### config.mk
export PLATFORM = asap7
export DESIGN_NAME = iir_decim_out
export DESIGN_NICKNAME = d
export VERILOG_FILES = /design/src/rtl/iir_pkg.sv /design/src/rtl/iir_fifo.sv /design/src/rtl/iir_decim_out.sv
export SDC_FILE = /design/constraint.sdc
export NUM_CORES = 1
export LEC_CHECK = 0
export ABC_CLOCK_PERIOD_IN_PS = 1060
export BUFFER_PORTS_ARGS = -buffer_cell BUFx4_ASAP7_75t_R
export CAP_MARGIN = 20
export CORE_UTILIZATION = 30
export CORNER = TC
export CTS_CLUSTER_DIAMETER = 8
export DETAILED_ROUTE_END_ITERATION = 8
export PLACE_DENSITY_LB_ADDON = 0.08
export SLEW_MARGIN = 20
export SYNTH_ARGS = -nofsm -noshare
export SYNTH_HDL_FRONTEND = slang
export SYNTH_SLANG_ARGS = --single-unit
### constraint.sdc
# times in ps, capacitances in fF
create_clock -name clk -period 1060 [get_ports clk]
set_clock_uncertainty 5 [all_clocks]
set_input_delay 159 -clock clk [delete_from_list [all_inputs] [get_ports clk]]
set_output_delay 159 -clock clk [all_outputs]
set_load 1 [all_outputs]
### src/rtl/iir_pkg.sv
// Shared widths, output limits and the result-stage record for the decimating IIR output block.
package iir_pkg;
  localparam int SAMPLE_W = 16;
  localparam int OUT_W    = 8;
  localparam int OUT_MAX  = 127;
  localparam int OUT_MIN  = -128;

  typedef struct packed {
    logic                    valid;
    logic                    sat;
    logic signed [OUT_W-1:0] data;
  } result_t;
endpackage

### src/rtl/iir_fifo.sv
// Synchronous FIFO with occupancy output; a push into a full FIFO is accepted only alongside a pop.
module iir_fifo #(
  parameter int W     = 8,
  parameter int DEPTH = 4,
  parameter int LW    = $clog2(DEPTH) + 1
) (
  input  logic         clk,
  input  logic         rst_n,
  input  logic         push,
  input  logic [W-1:0] push_data,
  input  logic         ready,
  output logic [W-1:0] head,
  output logic         valid,
  output logic [LW-1:0] level,
  output logic         dropped
);
  localparam int AW = $clog2(DEPTH);

  // Handshake: a pop happens on an edge where valid=1 and ready=1; ready is ignored while empty.
  logic [W-1:0]  mem [DEPTH];
  logic [AW-1:0] wr_ptr;
  logic [AW-1:0] rd_ptr;
  logic          pop;
  logic          full;
  logic          accept;

  assign valid   = (level != '0);
  assign full    = (level == LW'(DEPTH));
  assign pop     = ready && valid;
  assign accept  = push && (!full || pop);
  assign dropped = push && !accept;
  assign head    = valid ? mem[rd_ptr] : '0;

  always_ff @(posedge clk) begin
    if (accept) mem[wr_ptr] <= push_data;
  end

  always_ff @(posedge clk or negedge rst_n) begin
    if (!rst_n) begin
      wr_ptr <= '0;
      rd_ptr <= '0;
      level  <= '0;
    end else begin
      if (accept) wr_ptr <= wr_ptr + 1'b1;
      if (pop)    rd_ptr <= rd_ptr + 1'b1;
      case ({accept, pop})
        2'b10:   level <= level + 1'b1;
        2'b01:   level <= level - 1'b1;
        default: level <= level;
      endcase
    end
  end
endmodule

### src/rtl/iir_decim_out.sv
// Block-averaging decimator: sums 2^DEC_LOG2 samples, rounds, saturates to 8 bits and queues results.
module iir_decim_out
  import iir_pkg::*;
#(
  parameter int DEC_LOG2   = 2,
  parameter int FIFO_DEPTH = 4
) (
  input  logic                            clk,
  input  logic                            rst_n,
  input  logic signed [SAMPLE_W-1:0]      data_in,
  input  logic                            in_en,
  output logic signed [OUT_W-1:0]         out_data,
  output logic                            out_valid,
  input  logic                            out_ready,
  output logic [$clog2(FIFO_DEPTH):0]     fifo_level,
  output logic                            sat,
  output logic                            overflow
);
  localparam int AW = SAMPLE_W + DEC_LOG2;
  localparam int LW = $clog2(FIFO_DEPTH) + 1;

  logic signed [AW-1:0]   acc;
  logic signed [AW-1:0]   sum;
  logic signed [AW:0]     rnd;
  logic signed [AW:0]     avg;
  logic [DEC_LOG2-1:0]    cnt;
  logic                   last;
  result_t                res;
  result_t                res_next;
  logic [OUT_W-1:0]       fifo_head;
  logic                   dropped;

  assign last = &cnt;
  assign sum  = acc + {{DEC_LOG2{data_in[SAMPLE_W-1]}}, data_in};
  // One spare bit keeps the rounding bias from wrapping a full-scale positive sum.
  assign rnd  = {sum[AW-1], sum} + (AW+1)'(2 ** (DEC_LOG2 - 1));
  assign avg  = rnd >>> DEC_LOG2;

  always_comb begin
    res_next       = '0;
    res_next.valid = in_en && last;
    if (avg > OUT_MAX) begin
      res_next.data = OUT_W'(OUT_MAX);
      res_next.sat  = 1'b1;
    end else if (avg < OUT_MIN) begin
      res_next.data = OUT_W'(OUT_MIN);
      res_next.sat  = 1'b1;
    end else begin
      res_next.data = avg[OUT_W-1:0];
    end
  end

  always_ff @(posedge clk or negedge rst_n) begin
    if (!rst_n) begin
      acc      <= '0;
      cnt      <= '0;
      res      <= '0;
      sat      <= 1'b0;
      overflow <= 1'b0;
    end else begin
      if (in_en) begin
        cnt <= cnt + 1'b1;
        acc <= last ? '0 : sum;
      end
      res      <= res_next;
      sat      <= res.valid && res.sat;
      overflow <= overflow || dropped;
    end
  end

  iir_fifo #(
    .W     (OUT_W),
    .DEPTH (FIFO_DEPTH),
    .LW    (LW)
  ) u_fifo (
    .clk       (clk),
    .rst_n     (rst_n),
    .push      (res.valid),
    .push_data (res.data),
    .ready     (out_ready),
    .head      (fifo_head),
    .valid     (out_valid),
    .level     (fifo_level),
    .dropped   (dropped)
  );

  assign out_data = fifo_head;
endmodule

After elaboration in Yosys (flattened, before gate mapping)
Memories as Yosys holds them, arrays and structs flattened.
Index checks and enable logic that the tools add are counted.
{"block": "word_totals", "regBits": 39, "mem_bits_rw": 32, "input_bits": 20, "out_inout_bits": 14, "wordCells": 43, "n_memories": 1}
{"name": "u_fifo.mem", "depth": 4, "word_bits": 8, "rd": 1, "rd_clocked_by_memory_dff": 0, "write_ports": 1, "line": "iir_fifo.sv:20", "text": "logic [W-1:0] mem [DEPTH];"}
{"block": "classes", "addsub": 7, "magnitude_cmp": 2, "eq_ne": 3, "mux": 8, "n_reduce_logical": 12}
{"operator": "$add 18x3->19 const B", "n": 1}
{"operator": "$add 18x18->18", "n": 1}
{"operator": "$mux 18", "n": 1}
{"operator": "$gt 17x8->1 const B", "n": 1}
{"operator": "$lt 17x8->1 const B", "n": 1}
{"operator": "$mux 8", "n": 2}
{"operator": "$mux 9", "n": 1}
{"operator": "$add 2x1->2 const B", "n": 3}
{"operator": "$pmux 3 s2", "n": 1}
{"operator": "$logic_and 1x1->1", "n": 5}
{"operator": "$add 3x1->3 const B", "n": 1}
{"operator": "$eq 3x3->1 const B", "n": 1}
{"operator": "$mux 1", "n": 3}
{"operator": "$reduce_bool 3->1", "n": 1}
{"operator": "$sub 3x1->3 const B", "n": 1}
{"operator": "$eq 2x1->1 const B", "n": 1}
{"operator": "$eq 2x2->1 const B", "n": 1}
{"operator": "$logic_not 1->1", "n": 2}
{"operator": "$logic_or 1x1->1", "n": 2}
{"operator": "$reduce_and 2->1", "n": 1}
{"operator": "$reduce_bool 2->1", "n": 1}

Logic depth before layout (Yosys ltp)
Gate-level depths: netlist of the first run.
{"block": "depth", "ltp_word": 7, "mapped_depth": 13, "mapped_depth_nobuf": 13}

Modules after synthesis
A second synthesis of the first run with hierarchy kept.
{"block": "unflattened", "cells_unflattened": 489, "hier_area_um2": 66.587}
{"mod": "iir_decim_out", "n_inst": 1, "cells_each": 273, "area_per_inst_um2": 37.952, "seq_area_each_um2": 12.131}
{"mod": "iir_fifo", "n_inst": 1, "cells_each": 216, "area_per_inst_um2": 28.635, "seq_area_each_um2": 11.985}

Worst setup path before layout of the first run
No wires, ideal clock.
{"block": "synth_timing", "path_type": "in2reg", "startpoint": "input port data_in[0]", "endpoint": "register res[2] (netlist bit)", "setup_ps": 20.8, "arrival_time_ps": 492.5, "t_required_ps": 1034.2, "setup_slack_ps": 541.7, "path_stages": 12, "path_buffers": 0, "cell_sequence": "AND2x2 -> FAx1 -> INVx1 -> MAJx2 -> OA211x2 -> OA21x2 -> OR2x2 -> XNOR2x1 -> OR5x1 -> NOR2x1 -> AO31x2 -> AO32x2"}
{"element": "from (decl)", "line": "iir_decim_out.sv:10", "text": "input logic signed [SAMPLE_W-1:0] data_in,"}
{"element": "to (signal assigned)", "line": "iir_decim_out.sv:65", "text": "res <= res_next;"}
{"element": "to (decl)", "line": "iir_decim_out.sv:28", "text": "result_t res;"}

==> flow_metrics.tcl, run 1 <==
set metrics [dict create \
    timing.fmax_ghz 2.01 \
    multiInputGateArea_um2 36.3 \
    antenna_cells 0 \
    cellPowerDensity_nw_per_um2 6940 \
    hp-class "register to register" \
    grt_pass1_wl_um 2050 \
    avgSynthCellArea_um2 0.138 \
    grt_pass1_vias 4042 \
    utilization_pct 35.2 \
    core_um2 209 \
    cp_num_buf_inv 1 \
    dpl.hpwl_um 983 \
    grt_use_total_pct 5.81 \
    die_h_um 16.7 \
    timing.hold.ws_ps 47.3 \
    io_pins 34 \
    wire_per_inst_um 2.02 \
    period_share_pct 46.9 \
    endpoint_kind "register" \
    synthXorXnorAreaFrac_pct 10.7 \
    port_buffers 33 \
    cp_max_fo 5 \
    nFillCells 1024 \
    pwr-share-clk_pct 13.6 \
    avgViaCountPerCell 6.56 \
    clk_pin_slew_ps 25 \
    initial_core_util_pct 30.9 \
    synth-adder-area-share_pct 0.927 \
    ctsHoldBuffers 0 \
    htree_levels 3 \
    cp.required_ps 1113 \
    register_area_um2 24.1 \
    fin_area_um2 73.5 \
    slew_violations 0 \
    relSlewSlack_pct 41.2 \
    drc 0 \
    p_int_w 0.000313 \
    comb_power_share_pct 53.6 \
    crit_family "simple AND/OR/NAND/NOR gates" \
    startpoint_type "input port" \
    drive_above_1_share_pct 35.0 \
    wl_um 1300 \
    ir_worst_vdd_mv 1.51 \
    cts_resized 0 \
    cts_buffers 9 \
    yosysTopAreaCell "DFFASRHQNx1" \
    fp.dieW_um 16.7 \
    hold_viol_final 0 \
    path_class "input port to register" \
    ys.flop_type "DFFASRHQNx1" \
    rows 53 \
    postCtsSetupRepairBufs 0 \
    seqPwrFrac_pct 32.8 \
    final.min_clock_period_ps 497 \
    clockRootBuffer "BUFx4" \
    async_flop_share_pct 54.9 \
    slowest_delay_ps 85 \
    crit_chain "BUFx4 > AND2x2 > FAx1 > NOR2x1 > NAND3x1 > OR5x1 > AND5x1 > AND4x2 > NAND2x1 > AO32x2" \
    stdcell_count 643 \
    firstDrtPassIters 3 \
    switching_share_pct 38.8 \
    route.m4.wl_um 58 \
    num_vias 4218 \
    synth_cells 468 \
    drt_iter0_markers 89 \
    leakage_nw 54.8 \
    critPathArrivalTime_ps 550 \
    place_inst 627 \
    cts_buffer_depth 2 \
    yosys.area_share.simple_pct 18.2 \
    status "completed" \
    synth_top_area_share_pct 22.9 \
    synth_compound_gate_area_share_pct 26.4 \
    cts_tree "built" \
    cts_sinks 71 \
    grt_max_degree 40 \
    gp_congestion 0.536 \
    ys_seq_area_share_pct 37.4 \
    synth_comb_area_leader "compound AO/OA/AOI/OAI gates" \
    ys_types 42 \
    layout.nets 553 \
    m2_length_um 537 \
    worstMarginPinSlew_ps 188 \
    setup_viol 0 \
    antenna_left 0 \
    grt-ovfl-total 0 \
    p_sw_w 0.000198 \
    syn_to_final_growth_pct 14.0 \
    crit_slowest_cell "FAx1" \
    ys_ff_latch 71 \
    synth.area.top_cells "DFFASRHQNx1 (23%), DFFHQNx1 (14%), AOI21x1 (5.2%), XNOR2x2 (4.7%), OA211x2 (4.5%)" \
    timing.max_cap.violations 0 \
    rsz0062_at_grt "no" \
    die_area_um2 277 \
    final.setup.tns_ps 0 \
    yosys_warnings 1 \
    clk_latency_ps 65 \
    place_area_um2 71.3 \
    wl_m3_um 670 \
    syn_area_um2 64.5 \
]
## metrics by stage
stage	power (W)	setup slack, ps
6_report	0.000511	563
5_1_grt	0.000533	552
4_1_cts	0.000515	564
3_5_place_dp	0.000447	496
3_3_place_gp	0.000447	500
2_1_floorplan	0.000406	542
## placed cells by master (no fill, tap or decap), types with 2 or more instances in the layout
cell type    Yosys  final
INVx1           57     57
BUFx4            0     42
DFFASRHQNx1     39     39
TIEHIx1          1     39
NAND2x1         32     32
DFFHQNx1        32     32
AND2x2          29     29
AOI21x1         29     29
AND3x1          28     28
OA211x2         25     25
OA21x2          24     24
XNOR2x2         19     19
AO21x1          18     18
OR2x2           13     13
OAI22x1         13     13
XNOR2x1         11     11
XOR2x2          10     10
AO22x1           9      9
NOR2x1           8      8
OR3x1            7      7
OAI21x1          7      7
OR4x1            4      4
MAJx2            3      3
AO32x1           3      3
AO211x2          3      3
AND4x1           3      3
AO32x2           3      3
INVx2            2      2
OR5x1            2      2
OA31x2           2      2
XOR2x1           2      2
BUFx24           0      2
INVx3            0      2
## power groups by stage
| stage | combinational [W] | sequential [W] | clock [W] |
|---|---|---|---|
| finish | 0.000274 | 0.000168 | 0.0000692 |
| floorplan | 0.000243 | 0.000163 | 0 |
| CTS | 0.000277 | 0.000168 | 0.0000705 |
| detailed placement | 0.000276 | 0.000171 | 0 |
| global route | 0.000289 | 0.000171 | 0.0000731 |
| global placement | 0.000276 | 0.000171 | 0 |
## logic make-up after synthesis
group | count (synthesis)
xor+xnor | 42
simple gates | 130
buf+inv | 78
flops | 71
fa+ha+maj | 4
other cells | 1
compound gates | 142
## routing by layer
| layer | vias up | track usage [%] | part of all wire (%) |
|---|---|---|---|
| M7 | - | 0 | 0 |
| M6 | 0 | 0 | 0 |
| M5 | 0 | 1.76 | 2.4 |
| M4 | 29 | 1.61 | 4.5 |
| M3 | 122 | 12.1 | 52 |
| M2 | 2395 | 12.8 | 41 |
| M1 | 1672 | - | - |
## worst paths after layout
check / start / endpoint / slack (ps) / cells past startpoint
worst max-delay path: data_in[0] / res[4] / 563 / 10
worst min-delay path: u_fifo.mem[1][4] / u_fifo.mem[1][4] / 47 / 1
worst max register to register: acc[0] / res[4] / 592 / 10
worst min register to register: u_fifo.mem[1][4] / u_fifo.mem[1][4] / 47 / 1
max in group asynchronous: rst_n / res[6] / 915 / 1
min in group asynchronous: rst_n / acc[11] / 101 / 1
## synth_stat cells (4+ instances only)
master / instances
AND2x2: 29
AOI21x1: 29
OR2x2: 13
OAI21x1: 7
AND3x1: 28
XNOR2x2: 19
XNOR2x1: 11
OA21x2: 24
OR4x1: 4
DFFASRHQNx1: 39
AO22x1: 9
BUFx2: 19
AO21x1: 18
INVx1: 57
NAND2x1: 32
DFFHQNx1: 32
OR3x1: 7
NOR2x1: 8
OA211x2: 25
XOR2x2: 10
OAI22x1: 13
## area by class of cell
| cell class | instances | share of cell area (%) |
|---|---|---|
| tie | 39 | 2.32 |
| clock inverter | 3 | 0.337 |
| timing repair buffer | 34 | 4.70 |
| clock buffer | 13 | 2.70 |
| tap | 106 | 4.20 |
| multi-input combinational | 318 | 49.4 |
| inverter | 59 | 3.55 |
| sequential | 71 | 32.8 |
## registers in the layout (all words and copies together) (netlist names)
| name | flops |
|---|---|
| acc | 18 |
| cnt | 2 |
| overflow | 1 |
| res | 10 |
| sat | 1 |
| u_fifo.level | 3 |
| u_fifo.mem | 32 |
| u_fifo.rd_ptr | 2 |
| u_fifo.wr_ptr | 2 |
No activity file was read; power rests on OpenSTA's default activity.
==> inputs of run 2 (changes only) <==
- ABC_CLOCK_PERIOD_IN_PS: 1060 -> 510
- clock period: 1060 -> 510 ps (I/O delays scaled with it)
==> run 2 against run 1 <==
Against the previous run:
- power increased by 110%
- critical path type is now register to register
- highest routed layer unchanged
- non-clock buffer count up 1
- first-iteration DRC count up 5.6%
- register-to-register slack worse by 550 ps
- utilization shrank 0.063 points
- clock-buffer cell count down 2
- clock power increased by 91%
==> flow_metrics.tcl, run 2 (synthesized netlist as in run 1, its figures left out) <==
set metrics [dict create \
    status "completed" \
    m2_length_um 528 \
    period_share_pct 91.8 \
    cts_resized 0 \
    wl_um 1280 \
    hp-class "input port to async pin" \
    drt_iter0_markers 94 \
    largest_reg_flops 32 \
    nFillCells 1036 \
    worstMarginPinSlew_ps 153 \
    syn_to_final_growth_pct 13.8 \
    final_cell_mix "INVx1 (57), BUFx4 (42), DFFASRHQNx1 (39), TIEHIx1 (39)" \
    antenna_cells 0 \
    pwr-share-clk_pct 12.6 \
    p_sw_w 0.000413 \
    setup_viol 0 \
    grt-ovfl-total 0 \
    htree_levels 3 \
    rsz0062_at_grt "no" \
    timing.max_cap.violations 0 \
    cp.required_ps 564 \
    comb_power_share_pct 54.2 \
    fp.dieW_um 16.7 \
    route.m4.wl_um 63 \
    rows 53 \
    timing.fmax_ghz 2.14 \
    port_buffers 33 \
    antenna_left 0 \
    firstDrtPassIters 3 \
    top_register "u_fifo.mem" \
    initial_core_util_pct 30.9 \
    dpl.hpwl_um 963 \
    seqPwrFrac_pct 33.2 \
    critPathArrivalTime_ps 522 \
    leakage_nw 54.6 \
    avgViaCountPerCell 6.52 \
    cts_buffers 9 \
    cts_sinks 71 \
    wire_per_inst_um 1.98 \
    clk_latency_ps 65 \
    stdcell_count 644 \
    wl_m3_um 657 \
    place_ws_ps 30.7 \
    final_common_cell "INVx1" \
    num_vias 4199 \
    die_area_um2 277 \
    ctsHoldBuffers 0 \
    relSlewSlack_pct 52.1 \
    gp_congestion 0.534 \
    core_um2 209 \
    cellPowerDensity_nw_per_um2 14300 \
    utilization_pct 35.2 \
    die_h_um 16.7 \
    endpoint_kind "register" \
    timing.hold.ws_ps 20.8 \
    cts_tree "built" \
    layout.nets 554 \
    grt_pass1_wl_um 2080 \
    clockRootBuffer "BUFx4" \
    grt_use_total_pct 5.86 \
    place_inst 628 \
    hold_viol_final 0 \
    p_int_w 0.000636 \
    final.min_clock_period_ps 468 \
    io_pins 34 \
    cts_buffer_depth 2 \
    ir_worst_vdd_mv 3.28 \
    path_class "register to register" \
    slew_violations 0 \
    drc 0 \
    top_regs "u_fifo.mem: 32 flops, acc: 18 flops, res: 10 flops" \
    timing.final.ws_setup_ps 42.1 \
    cp_max_fo 5 \
    grt_pass1_vias 4064 \
    final.setup.tns_ps 0 \
    postCtsSetupRepairBufs 0 \
    switching_share_pct 39.4 \
    drive_above_1_share_pct 35.1 \
    clk_pin_slew_ps 26 \
    grt_max_degree 40 \
    startpoint_type "register" \
]
-- run 2: path summary, 6_finish.rpt --
kind                           end  cells past startpoint  slack (ps)   start
max reg2reg                 res[4]                     10          42  acc[0]
min reg2reg                    sat                      1          47  res[8]
min in group clk            acc[2]                      2          40   in_en
max                         res[4]                     10          42  acc[0]
max in group asynchronous   acc[4]                      1         447   rst_n
min                        acc[11]                      1          21   rst_n
-- run 2: layout make-up --
cell class / count / area (µm²) / area share, %
multi-input cells: 318 / 36.3 / 49.5
flip-flops and latches: 71 / 24.1 / 32.9
repair buffers: 35 / 3.54 / 4.83
well taps: 106 / 3.09 / 4.21
inverters: 59 / 2.61 / 3.56
tie cells: 39 / 1.71 / 2.32
clock buffers: 11 / 1.56 / 2.13
clock inverters: 5 / 0.452 / 0.616
-- run 2: per-stage QoR --
step	area, µm²	total power (W)
6_report	73.4	0.00105
5_1_grt	73.4	0.00110
4_1_cts	73.4	0.00106
3_5_place_dp	71.4	0.000929
3_3_place_gp	71.4	0.000929
2_1_floorplan	66.1	0.000843
-- run 2: metal layers --
metal  GRT usage, %  up-vias  part of all wire [%]
M4             1.85       26                   4.9
M1                -     1679                     -
M7                0        -                     0
M3             12.2      136                    51
M6                0        0                     0
M2             13.0     2358                    41
M5             1.38        0                   2.1
-- run 2: worst max-delay path, cell delays in order, from the launching register on --
cell and delay [ps]:
DFFASRHQNx1 69, INVx1 18, AND2x2 24, FAx1 85, NOR2x1 43, NAND3x1 42
OR5x1 41, AND5x1 40, AND4x2 42, NAND2x1 15, AO32x2 37
-- run 2: power groups by stage --
stage                     Combinational, W  Sequential [W]  Clock, W
after CTS                         0.000575        0.000349  0.000135
final                             0.000568        0.000348  0.000132
after global placement            0.000574        0.000355         0
after detailed placement          0.000574        0.000355         0
after floorplan                   0.000504        0.000339         0
after global routing              0.000602        0.000355  0.000140
==> inputs of run 3 (changes only) <==
- ABC_CLOCK_PERIOD_IN_PS: 510 -> unset
- CORE_UTILIZATION: 30 -> 50
==> run 3 against run 2 <==
Against the previous run:
- non-clock buffer count is the same
- die area shrank 36%
- worst setup slack gained 7.0 ps
- register-to-register slack gained 7 ps
- final area shrank 1.7%
- power shrank 3.3%
- first-iteration DRC count shrank 40%
- largest cell class unchanged
- largest power group unchanged
- highest routed layer unchanged
==> flow_metrics.tcl, run 3 (synthesized netlist as in run 1, its figures left out) <==
set metrics [dict create \
    gp_congestion 0.512 \
    final.min_clock_period_ps 461 \
    final_common_cell "INVx1" \
    top_regs "u_fifo.mem: 32 flops, acc: 18 flops, res: 10 flops" \
    leakage_nw 53.6 \
    worst_r2r_startpoint "acc[0]" \
    syn_to_final_growth_pct 11.9 \
    hp-class "input port to async pin" \
    core_um2 125 \
    die_area_um2 178 \
    timing.max_cap.violations 0 \
    relSlewSlack_pct 55.4 \
    place_ws_ps 33.1 \
    final_cell_mix "INVx1 (57), BUFx4 (42), DFFASRHQNx1 (39), TIEHIx1 (39)" \
    slowest_delay_ps 82 \
    rr_worst_depth 10 \
    ctsHoldBuffers 0 \
    use_m2_pct 18.0 \
    startpoint_type "register" \
    grt_pass1_vias 3951 \
    status "completed" \
    dpl.hpwl_um 845 \
    top_register "u_fifo.mem" \
    grt_use_total_pct 8.23 \
    largest_reg_flops 32 \
    rsz0062_at_grt "no" \
    cts_tree "built" \
    timing.fmax_ghz 2.17 \
    wire_per_inst_um 1.83 \
    grt_pass1_wl_um 1890 \
    critPathArrivalTime_ps 513 \
    crit_path_end "res[4]" \
    top_usage_layer "M2" \
    clockRootBuffer "BUFx4" \
    fp.dieW_um 13.4 \
    utilization_pct 57.7 \
    avgViaCountPerCell 6.92 \
    m3_usage_pct 17.4 \
    clk_latency_ps 64 \
    io_pins 34 \
    hold_viol_final 0 \
    rows 41 \
    wl_um 1130 \
    antenna_left 0 \
    num_vias 4293 \
    layout.nets 554 \
    drt_iter0_markers 56 \
    place_area_um2 70.7 \
    clk_pin_slew_ps 24 \
    worstMarginPinSlew_ps 143 \
    postCtsSetupRepairBufs 0 \
    cp_max_fo 5 \
    grt_max_degree 40 \
    endpoint_kind "register" \
    cp.required_ps 562 \
    period_share_pct 90.4 \
    crit_chain "INVx1 > AND2x2 > FAx1 > NOR2x1 > NAND3x1 > OR5x1 > AND5x1 > AND4x2 > NAND2x1 > AO32x2" \
    setup_viol 0 \
    cellPowerDensity_nw_per_um2 14100 \
    antenna_cells 0 \
    setup.worst_path.start "acc[0]" \
    ir_worst_vdd_mv 6.05 \
    htree_levels 3 \
    cts_buffer_depth 2 \
    gr-usage-m4_pct 1.77 \
    timing.hold.ws_ps 22.1 \
    final.setup.tns_ps 0 \
    firstDrtPassIters 3 \
    drive_above_1_share_pct 35.1 \
    grt-ovfl-total 0 \
    cts_sinks 71 \
    cts_resized 0 \
    fin_area_um2 72.1 \
    initial_core_util_pct 51.6 \
    die_h_um 13.4 \
    path_class "register to register" \
    slew_violations 0 \
    port_buffers 33 \
    timing.final.ws_setup_ps 49.1 \
    drc 0 \
    timing.rr.end "res[4]" \
    r2r_slack_ps 49 \
    cts_buffers 9 \
    crit_slowest_cell "FAx1" \
]
-- run 3: final cells by class --
cell class,instances,area (µm²)
Tap cell,82,2.39
Clock buffer,10,1.04
Timing Repair Buffer,35,3.54
Sequential cell,71,24.1
Fill cell,688,52.8
Tie cell,39,1.71
Clock inverter,6,0.437
Inverter,59,2.61
Multi-Input combinational cell,318,36.3
-- run 3: critical path: cells and delay by family, from the launching register on --
family | cells | cell delay, ps
DFF | 1 | 68
buffers and inverters | 1 | 17
adders and majority gates | 1 | 82
and+or+nand+nor | 7 | 243
AOI/OAI and AO/OA | 1 | 37
-- run 3: worst min-delay path by stage --
stage | from | end | slack (ps)
after global routing | rst_n | acc[11] | 20
after floorplan | u_fifo.mem[1][0] | u_fifo.mem[1][0] | 47
after detailed placement | u_fifo.mem[3][2] | u_fifo.mem[3][2] | 48
after global placement | u_fifo.mem[3][2] | u_fifo.mem[3][2] | 48
final | rst_n | acc[11] | 22
after CTS | rst_n | acc[11] | 21
-- run 3: power by group --
part           internal, W  switching [W]
Sequential        0.000276      0.0000727
Clock            0.0000400      0.0000607
Combinational     0.000296       0.000270
-- run 3: metal layers --
metal	part of all wire, %	wire length [µm]
M4	4.5	51
M2	39	443
M3	54	607
M7	0	0
M6	0	0
M5	2.7	31
-- run 3: per-stage QoR --
stage	std cells	power, W
2_1_floorplan	506	0.000843
3_3_place_gp	604	0.000917
3_5_place_dp	604	0.000921
4_1_cts	620	0.00102
5_1_grt	620	0.00106
6_report	620	0.00101
